The PDK used here is IHP SG13G2 with a modified .lib file: the timing, capacitance and power values were changed, while the .lef, .gds and wire RC files are unchanged. All results below are for the modified .lib, and differ from what the original PDK gives.

### src/rtl/m_control_pkg.sv
// m_control_pkg: ALU opcodes, MC bit positions and instruction field offsets
package m_control_pkg;
  localparam int OPC_W = 3;
  typedef enum logic [OPC_W-1:0] {
    ALU_ADD, ALU_SUB, ALU_AND, ALU_OR, ALU_XOR, ALU_SLL, ALU_SRL, ALU_SLT
  } alu_op_e;
  localparam int MC_MEM = 0;
  localparam int MC_REG = 1;
  localparam int MEMB_LO = 0;
  function automatic int opb_lo(int aw);
    return aw;
  endfunction
  function automatic int aluc_lo(int aw);
    return 2 * aw;
  endfunction
  function automatic int opa_lo(int aw, int cw);
    return 2 * aw + cw;
  endfunction
  function automatic int mc_lo(int aw, int cw);
    return 3 * aw + cw;
  endfunction
endpackage

### src/rtl/m_alu_p.sv
// m_alu_p: combinational eight-operation ALU
module m_alu_p import m_control_pkg::*; #(
  parameter int DATA_W = 32
) (
  input  logic [DATA_W-1:0] a_i,
  input  logic [DATA_W-1:0] b_i,
  input  alu_op_e           op_i,
  output logic [DATA_W-1:0] y_o
);
  // result select; shifts use only the low five bits of B
  always_comb begin
    y_o = '0;
    case (op_i)
      ALU_ADD: y_o = a_i + b_i;
      ALU_SUB: y_o = a_i - b_i;
      ALU_AND: y_o = a_i & b_i;
      ALU_OR:  y_o = a_i | b_i;
      ALU_XOR: y_o = a_i ^ b_i;
      ALU_SLL: y_o = a_i << b_i[4:0];
      ALU_SRL: y_o = a_i >> b_i[4:0];
      ALU_SLT: y_o = {{(DATA_W-1){1'b0}}, $signed(a_i) < $signed(b_i)};
      default: y_o = '0;
    endcase
  end
endmodule

### src/rtl/m_control_seq.sv
// m_control_seq: two-stage pipelined control datapath with RAW interlock and back-pressure
module m_control_seq import m_control_pkg::*; #(
  parameter int DATA_W = 32,
  parameter int ADDR_W = 5,
  parameter int ALUC_W = 3
) (
  input  logic                          clk,
  input  logic                          rst,
  input  logic [2+3*ADDR_W+ALUC_W-1:0]  instruccion,
  input  logic                          in_valid,
  output logic                          in_ready,
  output logic [DATA_W-1:0]             salidaOperacion,
  output logic                          zeroflag,
  output logic                          out_valid,
  input  logic                          out_ready
);
  localparam int DEPTH   = 2 ** ADDR_W;
  localparam int OPB_LO  = opb_lo(ADDR_W);
  localparam int ALUC_LO = aluc_lo(ADDR_W);
  localparam int OPA_LO  = opa_lo(ADDR_W, ALUC_W);
  localparam int MC_LO   = mc_lo(ADDR_W, ALUC_W);

  logic [DATA_W-1:0] rf_q   [DEPTH];
  logic [DATA_W-1:0] memb_q [DEPTH];

  logic [1:0]        in_mc;
  logic [ADDR_W-1:0] in_opa, in_opb, in_memb;
  logic [ALUC_W-1:0] in_aluc;

  logic              s1_v_q;
  logic [1:0]        s1_mc_q;
  logic [ADDR_W-1:0] s1_opa_q, s1_memb_q;
  logic [ALUC_W-1:0] s1_aluc_q;
  logic [DATA_W-1:0] s1_a_q, s1_b_q;

  logic              s2_v_q;
  logic [1:0]        s2_mc_q;
  logic [ADDR_W-1:0] s2_opa_q, s2_memb_q;
  logic [DATA_W-1:0] s2_data_q, s2_data_d;

  logic [DATA_W-1:0] alu_y;
  logic retire, s2_free, s1_adv, accept, hazard;

  assign in_mc   = instruccion[MC_LO +: 2];
  assign in_opa  = instruccion[OPA_LO +: ADDR_W];
  assign in_aluc = instruccion[ALUC_LO +: ALUC_W];
  assign in_opb  = instruccion[OPB_LO +: ADDR_W];
  assign in_memb = instruccion[MEMB_LO +: ADDR_W];

  assign retire  = s2_v_q && out_ready;
  assign s2_free = !s2_v_q || out_ready;
  assign s1_adv  = s1_v_q && s2_free;
  assign accept  = in_valid && in_ready;

  // a source register or a read-back address still owed a write by S1 or S2 blocks issue
  always_comb begin
    hazard = 1'b0;
    hazard = hazard || (s1_v_q && s1_mc_q[MC_REG] && (s1_opa_q == in_opa || s1_opa_q == in_opb));
    hazard = hazard || (s2_v_q && s2_mc_q[MC_REG] && (s2_opa_q == in_opa || s2_opa_q == in_opb));
    hazard = hazard || (in_mc == 2'b00 && s1_v_q && s1_mc_q[MC_MEM] && s1_memb_q == in_memb);
    hazard = hazard || (in_mc == 2'b00 && s2_v_q && s2_mc_q[MC_MEM] && s2_memb_q == in_memb);
  end

  assign in_ready        = !hazard && (!s1_v_q || s2_free);
  assign out_valid       = s2_v_q;
  assign salidaOperacion = s2_data_q;
  assign zeroflag        = (s2_data_q == '0);

  m_alu_p #(.DATA_W(DATA_W)) u_alu (
    .a_i  (s1_a_q),
    .b_i  (s1_b_q),
    .op_i (alu_op_e'(s1_aluc_q)),
    .y_o  (alu_y)
  );

  assign s2_data_d = (s1_mc_q == 2'b00) ? memb_q[s1_memb_q] : alu_y;

  // stage valids and the visible result register
  always_ff @(posedge clk or posedge rst) begin
    if (rst) begin
      s1_v_q    <= 1'b0;
      s2_v_q    <= 1'b0;
      s2_data_q <= '0;
    end else begin
      if (!s1_v_q || s2_free) s1_v_q <= accept;
      if (s2_free) s2_v_q <= s1_v_q;
      if (s1_adv) s2_data_q <= s2_data_d;
    end
  end

  // stage payloads; operands are sampled at accept
  always_ff @(posedge clk) begin
    if (accept) begin
      s1_mc_q   <= in_mc;
      s1_opa_q  <= in_opa;
      s1_aluc_q <= in_aluc;
      s1_memb_q <= in_memb;
      s1_a_q    <= rf_q[in_opa];
      s1_b_q    <= rf_q[in_opb];
    end
    if (s1_adv) begin
      s2_mc_q   <= s1_mc_q;
      s2_opa_q  <= s1_opa_q;
      s2_memb_q <= s1_memb_q;
    end
  end

  // architectural state commits only when the consumer takes the result
  always_ff @(posedge clk or posedge rst) begin
    if (rst) begin
      for (int i = 0; i < DEPTH; i++) begin
        rf_q[i]   <= '0;
        memb_q[i] <= '0;
      end
    end else if (retire) begin
      if (s2_mc_q[MC_REG]) rf_q[s2_opa_q] <= s2_data_q;
      if (s2_mc_q[MC_MEM]) memb_q[s2_memb_q] <= s2_data_q;
    end
  end
endmodule
### config.mk
export PLATFORM = ihp-sg13g2
export DESIGN_NAME = m_control_seq
export DESIGN_NICKNAME = d
export VERILOG_FILES = /design/src/rtl/m_control_pkg.sv /design/src/rtl/m_alu_p.sv /design/src/rtl/m_control_seq.sv
export SDC_FILE = /design/constraint.sdc
export NUM_CORES = 2
export LEC_CHECK = 0
export BUFFER_PORTS_ARGS = -buffer_cell sg13g2_buf_2
export CAP_MARGIN = 30
export CORE_AREA = 20 20 747 750
export CTS_BUF_LIST = sg13g2_buf_8
export DETAILED_ROUTE_END_ITERATION = 10
export DIE_AREA = 0 0 767 770
export LIB_FILES = /design/modified/sg13g2_stdcell_typ_1p20V_25C.lib
export PLACE_DENSITY_LB_ADDON = 0.12
export SLEW_MARGIN = 20
export SYNTH_ARGS = -nofsm -noshare
export SYNTH_HDL_FRONTEND = slang
export SYNTH_HIERARCHICAL = 1
export SYNTH_SLANG_ARGS = --single-unit
### constraint.sdc
create_clock -name clk -period 36.2 [get_ports clk]
set_clock_uncertainty 0.2 [all_clocks]
set_input_delay 1.81 -clock clk [delete_from_list [all_inputs] [get_ports clk]]
set_output_delay 1.81 -clock clk [all_outputs]
set_load 0.1 [all_outputs]
### ihp-sg13g2_excerpts/config.mk
# Excerpt of ihp-sg13g2/config.mk
# The design's config.mk overrides what is set with ?=.
export DONT_USE_CELLS += \
sg13g2_lgcp_1 \
sg13g2_sighold \
sg13g2_slgcp_1 \
sg13g2_dfrbp_2
export IO_PLACER_V ?= Metal2
export IO_PLACER_H ?= Metal3
export CORE_MARGIN ?= 17.5
export PLACE_DENSITY ?= 0.65
export MIN_ROUTING_LAYER    ?= Metal2
export MAX_ROUTING_LAYER    ?= Metal5
### ihp-sg13g2_excerpts/tech.lef
# Excerpt of ihp-sg13g2/lef/sg13g2_tech.lef
LAYER Metal2
  TYPE ROUTING ;
  DIRECTION VERTICAL ;
  PITCH 0.48 ;
  WIDTH 0.20 ;
END Metal2
LAYER Metal3
  TYPE ROUTING ;
  DIRECTION HORIZONTAL ;
  PITCH 0.42 ;
  WIDTH 0.20 ;
END Metal3
LAYER Metal4
  TYPE ROUTING ;
  DIRECTION VERTICAL ;
  PITCH 0.48 ;
  WIDTH 0.20 ;
END Metal4
LAYER Metal5
  TYPE ROUTING ;
  DIRECTION HORIZONTAL ;
  PITCH 0.42 ;
  WIDTH 0.20 ;
END Metal5
# Excerpt of ihp-sg13g2/lef/sg13g2_stdcell.lef
SITE CoreSite
  CLASS CORE ;
  SIZE 0.48 BY 3.78 ;
END CoreSite
### ihp-sg13g2_excerpts/setRC.tcl
# Excerpt of ihp-sg13g2/setRC.tcl
# kohm/um and pF/um, for estimates until the routed wires are extracted.
set_layer_rc -layer Metal2 -resistance 2.53519E-03 -capacitance 1.69121E-04
set_layer_rc -layer Metal3 -resistance 1.54329E-03 -capacitance 1.82832E-04
set_layer_rc -layer Metal4 -resistance 6.31424E-04 -capacitance 1.66454E-04
set_layer_rc -layer Metal5 -resistance 6.84051E-04 -capacitance 8.57431E-05
set_wire_rc -signal -resistance 2.07259E-03 -capacitance 1.73072E-04
set_wire_rc -clock -resistance 2.48603E-03 -capacitance 1.44812E-04
### ihp-sg13g2_excerpts/modified/cells.lib
/* modified .lib: these are not the original PDK's values */
/* Excerpt of the modified library that the flow read. Cells: for some kinds of gate, the type with
   the most instances after synthesis. It also covers part of the worst setup path after synthesis.
   Some of that path's arcs have their delay table, with only the index points near the path's slews
   and loads. Where several tables fit an arc's edges, the slowest sets its delay; tables that set
   no delay on this path are left out. Further tables are examples, with their first few index
   points only. Other cells, attributes and tables are omitted. */
/* /design/modified/sg13g2_stdcell_typ_1p20V_25C.lib (modified) */
library (sg13g2_stdcell_typ_1p20V_25C) {
  delay_model : table_lookup;
  capacitive_load_unit (1,pf);
  leakage_power_unit : "1pW";
  time_unit : "1ns";
  voltage_unit : "1V";
  input_threshold_pct_fall : 50;
  input_threshold_pct_rise : 50;
  nom_voltage : 1.2;
  output_threshold_pct_fall : 50;
  output_threshold_pct_rise : 50;
  slew_lower_threshold_pct_fall : 20;
  slew_lower_threshold_pct_rise : 20;
  slew_upper_threshold_pct_fall : 80;
  slew_upper_threshold_pct_rise : 80;
  power_lut_template (POWER_7x7ds1) {
    variable_1 : input_transition_time;
    variable_2 : total_output_net_capacitance;
  }
  lu_table_template (TIMING_DELAY_7x7ds1) {
    variable_1 : input_net_transition;
    variable_2 : total_output_net_capacitance;
  }
  power_lut_template (passive_POWER_7x1ds1) {
    variable_1 : input_transition_time;
  }
  cell (sg13g2_a21oi_1) {
    area : 9.072;
    cell_leakage_power : 92.7264;
    pin (Y) {
      direction : "output";
      function : "!((A1*A2)+B1)";
      max_capacitance : 0.3;
    }
    pin (A1) {
      direction : "input";
      capacitance : 0.00277281;
      rise_capacitance : 0.00274705;
      fall_capacitance : 0.00279857;
    }
    pin (A2) {
      direction : "input";
      capacitance : 0.00280553;
      rise_capacitance : 0.00284815;
      fall_capacitance : 0.00276291;
    }
    pin (B1) {
      direction : "input";
      capacitance : 0.00264803;
      rise_capacitance : 0.0027129;
      fall_capacitance : 0.00258317;
    }
  }
  cell (sg13g2_a22oi_1) {
    area : 10.8486;
    pin (Y) {
      direction : "output";
      function : "!((A1*A2)+(B1*B2))";
      max_capacitance : 0.3;
      timing () {
        related_pin : "B2";
        timing_sense : negative_unate;
        timing_type : combinational;
        when : "(A1 * !A2)";
        cell_rise (TIMING_DELAY_7x7ds1) {
          index_1 ("0.0186, 0.0966, 0.174");
          index_2 ("0.001, 0.0234");
          values ( \
            "0.0488768, 0.181292", \
            "0.0767183, 0.216653", \
            "0.0944001, 0.250369" \
          );
        }
      }
    }
    pin (A1) {
      direction : "input";
      capacitance : 0.00285532;
      rise_capacitance : 0.00283412;
      fall_capacitance : 0.00287652;
    }
    pin (A2) {
      direction : "input";
      capacitance : 0.00284803;
      rise_capacitance : 0.0028953;
      fall_capacitance : 0.00280078;
    }
    pin (B1) {
      direction : "input";
      capacitance : 0.00279484;
      rise_capacitance : 0.00292105;
      fall_capacitance : 0.00266864;
    }
    pin (B2) {
      direction : "input";
      capacitance : 0.00277416;
      rise_capacitance : 0.00283249;
      fall_capacitance : 0.00271584;
    }
  }
  cell (sg13g2_and2_1) {
    area : 9.072;
    cell_leakage_power : 112.84;
    pin (X) {
      direction : "output";
      function : "(A*B)";
      max_capacitance : 0.3;
    }
    pin (A) {
      direction : "input";
      capacitance : 0.0019832;
      rise_capacitance : 0.00198461;
      fall_capacitance : 0.00198178;
    }
    pin (B) {
      direction : "input";
      capacitance : 0.00197817;
      rise_capacitance : 0.00201981;
      fall_capacitance : 0.00193654;
    }
  }
  cell (sg13g2_and4_1) {
    area : 14.5152;
    pin (X) {
      direction : "output";
      function : "(A*B*C*D)";
      max_capacitance : 0.3;
      timing () {
        related_pin : "B";
        timing_sense : positive_unate;
        timing_type : combinational;
        cell_rise (TIMING_DELAY_7x7ds1) {
          index_1 ("0.0186, 0.0966");
          index_2 ("0.039, 0.0648, 0.108");
          values ( \
            "0.253205, 0.325122, 0.444084", \
            "0.283123, 0.354994, 0.473771" \
          );
        }
      }
    }
    pin (A) {
      direction : "input";
      capacitance : 0.00184842;
      rise_capacitance : 0.00183799;
      fall_capacitance : 0.00185885;
    }
    pin (B) {
      direction : "input";
      capacitance : 0.00194672;
      rise_capacitance : 0.0019736;
      fall_capacitance : 0.00191982;
    }
    pin (C) {
      direction : "input";
      capacitance : 0.00194313;
      rise_capacitance : 0.00197728;
      fall_capacitance : 0.00190898;
    }
    pin (D) {
      direction : "input";
      capacitance : 0.00194934;
      rise_capacitance : 0.00199085;
      fall_capacitance : 0.00190782;
    }
  }
  cell (sg13g2_buf_1) {
    area : 7.2576;
    cell_leakage_power : 113.627;
    pin (X) {
      direction : "output";
      function : "A";
      max_capacitance : 0.3;
    }
    pin (A) {
      direction : "input";
      capacitance : 0.00251236;
      rise_capacitance : 0.00254493;
      fall_capacitance : 0.0024798;
    }
  }
  cell (sg13g2_buf_16) {
    area : 45.36;
    pin (X) {
      direction : "output";
      function : "A";
      max_capacitance : 4.8;
      timing () {
        related_pin : "A";
        timing_sense : positive_unate;
        timing_type : combinational;
        cell_rise (TIMING_DELAY_7x7ds1) {
          index_1 ("0.0186, 0.0966, 0.174");
          index_2 ("0.001, 0.3744");
          values ( \
            "0.0453354, 0.105253", \
            "0.0758241, 0.136709", \
            "0.0956011, 0.158118" \
          );
        }
      }
    }
    pin (A) {
      direction : "input";
      capacitance : 0.0189254;
      rise_capacitance : 0.0192427;
      fall_capacitance : 0.018608;
    }
  }
  cell (sg13g2_dfrbpq_1) {
    area : 48.9888;
    cell_leakage_power : 449.254;
    pin (Q) {
      direction : "output";
      function : "IQ";
      max_capacitance : 0.3;
      timing () {
        related_pin : "CLK";
        timing_sense : non_unate;
        timing_type : rising_edge;
        cell_rise (TIMING_DELAY_7x7ds1) {
          index_1 ("0.0186, 0.0966");
          index_2 ("0.001, 0.0234");
          values ( \
            "0.103166, 0.146227", \
            "0.127963, 0.171403" \
          );
        }
      }
    }
    pin (CLK) {
      direction : "input";
      capacitance : 0.00282507;
      rise_capacitance : 0.00302874;
      fall_capacitance : 0.00258746;
      internal_power () {
        rise_power (passive_POWER_7x1ds1) {
          index_1 ("0.0186, 0.0966");
          values ( \
            "0.0141399, 0.0136454" \
          );
        }
      }
    }
    pin (D) {
      direction : "input";
      capacitance : 0.00144801;
      rise_capacitance : 0.00143772;
      fall_capacitance : 0.00145831;
    }
    pin (RESET_B) {
      direction : "input";
      capacitance : 0.00518839;
      rise_capacitance : 0.00519852;
      fall_capacitance : 0.00517995;
    }
    ff (IQ,IQN) {
      clear : "RESET_B'";
      clocked_on : "CLK";
      next_state : "D";
    }
  }
  cell (sg13g2_inv_1) {
    area : 5.4432;
    cell_leakage_power : 32.7617;
    pin (Y) {
      direction : "output";
      function : "!(A)";
      max_capacitance : 0.3;
      timing () {
        related_pin : "A";
        timing_sense : negative_unate;
        timing_type : combinational;
        cell_rise (TIMING_DELAY_7x7ds1) {
          index_1 ("0.0186, 0.0966, 0.174");
          index_2 ("0.001, 0.0234");
          values ( \
            "0.0199478, 0.08235", \
            "0.0386384, 0.123558", \
            "0.0479755, 0.156199" \
          );
        }
      }
    }
    pin (A) {
      direction : "input";
      capacitance : 0.00246601;
      rise_capacitance : 0.00251051;
      fall_capacitance : 0.00242151;
    }
  }
  cell (sg13g2_mux2_1) {
    area : 18.144;
    cell_leakage_power : 128.096;
    pin (X) {
      direction : "output";
      function : "(!S*A0)+(S*A1)";
      max_capacitance : 0.3;
      timing () {
        related_pin : "A0";
        timing_sense : positive_unate;
        timing_type : combinational;
        cell_rise (TIMING_DELAY_7x7ds1) {
          index_1 ("0.0186, 0.0966");
          index_2 ("0.001, 0.0234");
          values ( \
            "0.0489904, 0.092782", \
            "0.0710123, 0.11501" \
          );
        }
      }
      internal_power () {
        related_pin : "S";
        rise_power (POWER_7x7ds1) {
          index_1 ("0.0186, 0.0966, 0.174");
          index_2 ("0.001, 0.0234");
          values ( \
            "0.0139782, 0.0145643", \
            "0.0138376, 0.014394", \
            "0.0137895, 0.0142369" \
          );
        }
      }
    }
    pin (A0) {
      direction : "input";
      capacitance : 0.00244688;
      rise_capacitance : 0.00248425;
      fall_capacitance : 0.00240951;
    }
    pin (A1) {
      direction : "input";
      capacitance : 0.00253846;
      rise_capacitance : 0.00257567;
      fall_capacitance : 0.00250124;
    }
    pin (S) {
      direction : "input";
      capacitance : 0.00444427;
      rise_capacitance : 0.004485;
      fall_capacitance : 0.00440355;
    }
  }
  cell (sg13g2_nand2_1) {
    area : 7.2576;
    cell_leakage_power : 79.6207;
    pin (Y) {
      direction : "output";
      function : "!(A*B)";
      max_capacitance : 0.3;
      timing () {
        related_pin : "A";
        timing_sense : negative_unate;
        timing_type : combinational;
        cell_rise (TIMING_DELAY_7x7ds1) {
          index_1 ("0.0186, 0.0966");
          index_2 ("0.001, 0.0234");
          values ( \
            "0.0218093, 0.0833859", \
            "0.0419574, 0.124332" \
          );
        }
      }
    }
    pin (A) {
      direction : "input";
      capacitance : 0.00219331;
      rise_capacitance : 0.00222501;
      fall_capacitance : 0.00216161;
    }
    pin (B) {
      direction : "input";
      capacitance : 0.00226337;
      rise_capacitance : 0.00235298;
      fall_capacitance : 0.00217375;
    }
  }
  cell (sg13g2_nor2_1) {
    area : 7.2576;
    cell_leakage_power : 69.6557;
    pin (Y) {
      direction : "output";
      function : "!(A+B)";
      max_capacitance : 0.3;
    }
    pin (A) {
      direction : "input";
      capacitance : 0.00304068;
      rise_capacitance : 0.00301218;
      fall_capacitance : 0.00306918;
    }
    pin (B) {
      direction : "input";
      capacitance : 0.00291906;
      rise_capacitance : 0.00299277;
      fall_capacitance : 0.00284534;
    }
  }
  cell (sg13g2_nor3_1) {
    area : 9.072;
    pin (Y) {
      direction : "output";
      function : "!(A+B+C)";
      max_capacitance : 0.3;
      timing () {
        related_pin : "B";
        timing_sense : negative_unate;
        timing_type : combinational;
        cell_fall (TIMING_DELAY_7x7ds1) {
          index_1 ("0.0186, 0.0966");
          index_2 ("0.001, 0.0234");
          values ( \
            "0.0194257, 0.0545356", \
            "0.0394265, 0.0876246" \
          );
        }
      }
    }
    pin (A) {
      direction : "input";
      capacitance : 0.00301098;
      rise_capacitance : 0.00297013;
      fall_capacitance : 0.00305182;
    }
    pin (B) {
      direction : "input";
      capacitance : 0.00302226;
      rise_capacitance : 0.00301265;
      fall_capacitance : 0.00303188;
    }
    pin (C) {
      direction : "input";
      capacitance : 0.00289876;
      rise_capacitance : 0.00297618;
      fall_capacitance : 0.00282134;
    }
  }
  cell (sg13g2_o21ai_1) {
    area : 9.072;
    cell_leakage_power : 120.308;
    pin (Y) {
      direction : "output";
      function : "!((A1+A2)*B1)";
      max_capacitance : 0.3;
      timing () {
        related_pin : "A1";
        timing_sense : negative_unate;
        timing_type : combinational;
        cell_rise (TIMING_DELAY_7x7ds1) {
          index_1 ("0.0186, 0.0966, 0.174");
          index_2 ("0.001, 0.0234, 0.039");
          values ( \
            "0.0741941, 0.248226, 0.367392", \
            "0.105837, 0.284196, 0.403676", \
            "0.126411, 0.314979, 0.434897" \
          );
        }
      }
      internal_power () {
        related_pin : "B1";
        rise_power (POWER_7x7ds1) {
          index_1 ("0.0186, 0.0966, 0.174");
          index_2 ("0.001, 0.0234");
          values ( \
            "0.00198506, 0.00258703", \
            "0.00180529, 0.00231037", \
            "0.00197909, 0.00214082" \
          );
        }
      }
    }
    pin (A1) {
      direction : "input";
      capacitance : 0.00273096;
      rise_capacitance : 0.00280599;
      fall_capacitance : 0.00265593;
    }
    pin (A2) {
      direction : "input";
      capacitance : 0.00270589;
      rise_capacitance : 0.00285731;
      fall_capacitance : 0.00255446;
    }
    pin (B1) {
      direction : "input";
      capacitance : 0.0025998;
      rise_capacitance : 0.00267269;
      fall_capacitance : 0.00252691;
    }
  }
  cell (sg13g2_or2_1) {
    area : 9.072;
    cell_leakage_power : 83.8734;
    pin (X) {
      direction : "output";
      function : "(A+B)";
      max_capacitance : 0.3;
      timing () {
        related_pin : "A";
        timing_sense : positive_unate;
        timing_type : combinational;
        cell_rise (TIMING_DELAY_7x7ds1) {
          index_1 ("0.0186, 0.0966");
          index_2 ("0.001, 0.0234");
          values ( \
            "0.05073, 0.110107", \
            "0.0841774, 0.144025" \
          );
        }
      }
    }
    pin (A) {
      direction : "input";
      capacitance : 0.00214781;
      rise_capacitance : 0.00213959;
      fall_capacitance : 0.00215603;
    }
    pin (B) {
      direction : "input";
      capacitance : 0.00199849;
      rise_capacitance : 0.0020436;
      fall_capacitance : 0.00195338;
    }
  }
  cell (sg13g2_tiehi) {
    area : 7.2576;
    cell_leakage_power : 34.8397;
    pin (L_HI) {
      direction : "output";
      function : "1";
    }
  }
  cell (sg13g2_xor2_1) {
    area : 14.5152;
    cell_leakage_power : 116.435;
    pin (X) {
      direction : "output";
      function : "(A^B)";
      max_capacitance : 0.3;
      timing () {
        related_pin : "B";
        timing_sense : positive_unate;
        timing_type : combinational;
        when : "!A";
        cell_rise (TIMING_DELAY_7x7ds1) {
          index_1 ("0.0186, 0.0966, 0.174");
          index_2 ("0.001, 0.0234, 0.039");
          values ( \
            "0.0733616, 0.19928, 0.286373", \
            "0.104052, 0.232099, 0.31993", \
            "0.124919, 0.25304, 0.34086" \
          );
        }
      }
    }
    pin (A) {
      direction : "input";
      capacitance : 0.00626234;
      rise_capacitance : 0.00633688;
      fall_capacitance : 0.0061878;
    }
    pin (B) {
      direction : "input";
      capacitance : 0.00559781;
      rise_capacitance : 0.00568628;
      fall_capacitance : 0.00550935;
    }
  }
}
# results with the modified .lib
# Use of the excerpt's cells after synthesis
[synth_cell_usage]
columns = ["cell", "n", "area_um2"]
rows = [
  ["dfrbpq_1", 2173, 106452.7],
  ["mux2_1", 2026, 36759.7],
  ["o21ai_1", 665, 6032.9],
  ["nand2_1", 487, 3534.5],
  ["buf_1", 427, 3099.0],
  ["nor2_1", 264, 1916.0],
  ["a21oi_1", 262, 2376.9],
  ["a22oi_1", 124, 1345.2],
  ["inv_1", 104, 566.1],
  ["nor3_1", 85, 771.1],
  ["and2_1", 75, 680.4],
  ["xor2_1", 60, 870.9],
  ["or2_1", 34, 308.4],
  ["and4_1", 3, 43.5],
  ["buf_16", 2, 90.7],
  ["tiehi", 1, 7.3],
  ["types not in the excerpt (21)", 2096, 45849.9],
  ["all cells", 8888, 210705.2],
]

# Worst setup path after synthesis, arc by arc
# OpenSTA, ideal clock, no wires.
[synth_launch]
path_type = "input -> output"
port_arrival_ns = 1.8100
[synth_arcs]
columns = ["cell", "pins", "edges", "in_slew_ns", "fanout", "output_load_pF", "cell_delay_ns", "out_arrival_ns"]
rows = [
  ["buf_4", "A -> X", "rise -> rise", 0.0000, 2, 0.0256, 0.0655, 1.8755],
  ["buf_16", "A -> X", "rise -> rise", 0.0339, 10, 0.0316, 0.0562, 1.9318],
  ["xor2_1", "B -> X", "rise -> rise", 0.0183, 1, 0.0030, 0.0846, 2.0163],
  ["nor3_1", "B -> Y", "rise -> fall", 0.0526, 1, 0.0027, 0.0313, 2.0476],
  ["a22oi_1", "B2 -> Y", "fall -> rise", 0.0226, 2, 0.0043, 0.0701, 2.1177],
  ["and4_1", "B -> X", "rise -> rise", 0.0768, 1, 0.1000, 0.4442, 2.5619],
]
[synth_path_end]
arrival_time_ns = 2.5619
t_required_ns = 34.1900
setup_slack_ns = 31.6281

# results with the modified .lib
==> results.rst <==
.. list-table::
   :header-rows: 1

   * - Metric
     - Value
   * - DIE WIDTH
     - between 700 and 800 um
   * - WL/cell
     - 56.5 um
   * - Lkg Pwr
     - 12.8 uW
   * - Maximum number of pins on one net before global-route repair
     - 9
   * - Share of the clock period used by the worst path
     - 0.146
   * - Slew at the pin closest to its max-slew limit
     - 1090 ps
   * - First-pass iteration count of the detailed router
     - 5
   * - Via density per instance
     - 7.84
   * - #FFs+latches synth
     - 2173
   * - Tot GR Track Use
     - 0.119
   * - GP Congestion
     - 0.506
   * - Count of cells along the worst hold path
     - 1
   * - Antenna violations before repair
     - 13
   * - Gr ovfl total
     - 0
   * - Worst-case clock buffer depth
     - 4
   * - Final setup violation count
     - 0
   * - Total vias in the final route
     - 78100
   * - Remaining antenna violation count after routing
     - 0
   * - Placed Cells incl. Taps
     - 9555
   * - Outcome
     - finished with violations
   * - IR Drop Worst-Case VDD
     - between 0.001 and 0.0015 V
   * - Worst slew margin relative to its limit
     - 0.567
   * - Global-route layer with the greatest usage
     - Metal2
   * - Nature of the critical path startpoint
     - input port
   * - GR Layer Usage Metal3
     - 0.216
   * - Final critical delay including setup and external delays
     - 5300 ps
   * - Number of buffer cells added on primary ports
     - 58
   * - Number of violations reported at the end of detailed-routing iteration 0
     - approximately 4500
   * - Net count of the finished layout
     - 9928
   * - P&R area growth vs syn
     - 5.03%
   * - Number of placement rows
     - 192
   * - Post-synth top flop
     - dfrbpq_1
   * - Metal2 usage
     - 0.259
   * - Violations in the final reports
     - hold timing
   * - Share of cells above drive strength 1
     - 0.0468
   * - Clock transition at the registers of the reported paths
     - 30 ps
   * - Hold Vio Cnt, Final
     - 62
   * - Warning count from the yosys run
     - 4
   * - Power density normalized to cell area
     - 51.0 nW/um^2
   * - Worst hold margin
     - -1.93 ps
   * - Crit Path Class
     - input port to output pin
   * - Arr. time, crit path
     - 3290 ps
   * - Total wirelength of the detailed-routed design
     - 563000 um
   * - Number of cells produced by synthesis
     - 8888
   * - Post-route insts no fill
     - 9957
   * - TritonCTS clock tree
     - built
   * - Vias in the first global route
     - between 80000 and 90000
   * - Highest fanout seen on the critical path
     - 3
   * - Count of cells resized by post-cts repair
     - 0
   * - Aggregate negative setup slack
     - 0 ps
   * - Class of the most critical hold timing path
     - flip-flop to flip-flop
   * - Number of H-tree levels
     - 6
   * - RSZ-0062 raised after global routing
     - false
   * - Well-Tap Cells
     - 0
   * - Clock sink count
     - 2173
   * - Cell area after technology mapping
     - 211000 um^2
   * - DRC viols
     - 0
   * - Effective utilization at floorplan
     - 0.400
   * - Clock Latency Late Sink
     - 440 ps
   * - Sequential cell area fraction in the yosys report
     - 0.505
   * - Max Transition Viols Final
     - 0
   * - Root buffer cell
     - buf_8
   * - Die Span Y
     - around 770 um
   * - Half-perimeter wire length after placement
     - 429000 um
   * - Number of max-fanout violations in the final report
     - 0
   * - CP Data Required Time
     - approximately 34000 ps
   * - Number of setup buffers added after CTS
     - 0
   * - TritonCTS buffer count
     - between 300 and 400
   * - Number of top-level pins
     - between 50 and 60
   * - Unique cell type count in the Yosys netlist
     - 37
   * - Max Clk Rate
     - approximately 190 MHz
   * - Die Area
     - between 500000 and 600000 um^2
   * - Core Footprint
     - 527000 um^2
   * - Routing usage on Metal4
     - 0.00180
   * - Number of max-cap violations
     - 0
   * - Mean instance size in the synthesized netlist
     - 23.7 um^2
   * - Worst r2r path cells
     - 15
   * - Endpoint class of the critical path
     - output pin
   * - Global-route wire length before repair
     - 780000 um
==> layout make-up <==
type | count | area (um^2)
fillers | 30200 | 306000
multi-input cells | 5561 | 92400
flip-flops and latches | 2173 | 106000
tie cells | 91 | 660
inverters | 107 | 588
clock inverters | 6 | 41.7
diodes | 2 | 10.9
repair buffers | 1624 | 11900
clock buffers | 393 | 9270
==> cell families after synthesis <==
logic type      Yosys count  synth area share
xor+xnor                 83           0.00572
mux                    2825             0.319
other cells               1         0.0000344
compound gates         1185            0.0552
simple gates           1468            0.0585
flops                  2173             0.505
buf+inv                1153            0.0563
==> layer usage <==
metal   vias up  wire length, um
Metal4       49            12200
Metal5        -             1040
Metal2    39300           267000
Metal1    37200                -
Metal3     1567           282000
==> placed cells by master, fill, tap and decap left out, drive strengths merged, types with 34 or more instances in the layout <==
cell       n
tiehi     91
mux4     799
a21o      34
nor4      43
inv      113
nand2b   211
nor2b    105
a221oi   100
or2       34
nor2     265
buf     2016
xor2      60
dfrbpq  2173
nand3     80
nor3      91
nand2    488
mux2    2026
and2      75
a22oi    124
o21ai    665
a21oi    262
==> worst max-delay path: stages <==
cell and delay [ps]:
buf_2 60, xor2_1 100, nor4_1 520, a22oi_1 350
and4_1 250, buf_2 190
==> repair_timing <==
item                                    in CTS  in global routing
endpoints found under the hold margin        1                  0
hold buffers                                 1                  0
endpoints found under the setup margin       0                  0
==> flip-flops by register name, indices dropped and copies added (netlist names) <==
name	count
s1_v_q	1
s2_mc_q	2
rf_q	1024
s1_memb_q	5
s1_opa_q	5
s2_opa_q	5
s2_memb_q	5
s1_aluc_q	3
memb_q	1024
s1_a_q	32
out_valid	1
salidaOperacion	32
s1_b_q	32
s1_mc_q	2
==> final timing paths <==
path,from,to,slack [ps]
setup / recovery,instruccion[1],in_ready,30900
min in group asynchronous,rst,rf_q[312],1510
setup reg to reg,s1_a_q[8],salidaOperacion[19],32660
max in group asynchronous,rst,rf_q[716],31910
hold / removal,memb_q[204],memb_q[204],-2
hold reg to reg,memb_q[204],memb_q[204],-2
==> through the flow <==
step                      area (um^2)  total power (uW)  utilization  hold WS [ps]  setup WS, ps
after global placement         212000              9190        0.402         -6.11         30740
after floorplan                211000              8900            -         -11.7          1470
after CTS                      221000             11200        0.420        0.0788         30780
final                          221000             11300        0.420         -1.93         30900
after detailed placement       212000              9220        0.402         -5.34         30790
after global routing           221000             11600        0.420          2.88         30850
==> Yosys cell counts (6+ instances only) <==
cell,number,share of area
a21o_1,34,0.0020
a21oi_1,262,0.011
a221oi_1,100,0.0069
a22oi_1,124,0.0064
and2_1,75,0.0032
and3_1,8,0.00048
buf_1,427,0.015
buf_2,265,0.011
buf_4,288,0.020
buf_8,64,0.0072
dfrbpq_1,2173,0.51
inv_1,104,0.0027
mux2_1,2026,0.17
mux4_1,799,0.14
nand2_1,487,0.017
nand2b_1,211,0.0091
nand3_1,80,0.0034
nand3b_1,19,0.0011
nand4_1,32,0.0017
nor2_1,264,0.0091
nor2b_1,105,0.0045
nor3_1,85,0.0037
nor3_2,6,0.00046
nor4_1,42,0.0022
o21ai_1,665,0.029
or2_1,34,0.0015
or3_1,7,0.00042
or4_1,7,0.00048
xnor2_1,23,0.0016
xor2_1,60,0.0041
==> power breakdown <==
part	switching, uW	internal (uW)
logic	1280	1800
registers	430	5700
clock network	688	1370
Note: power is estimated with default switching activity, not from simulation.
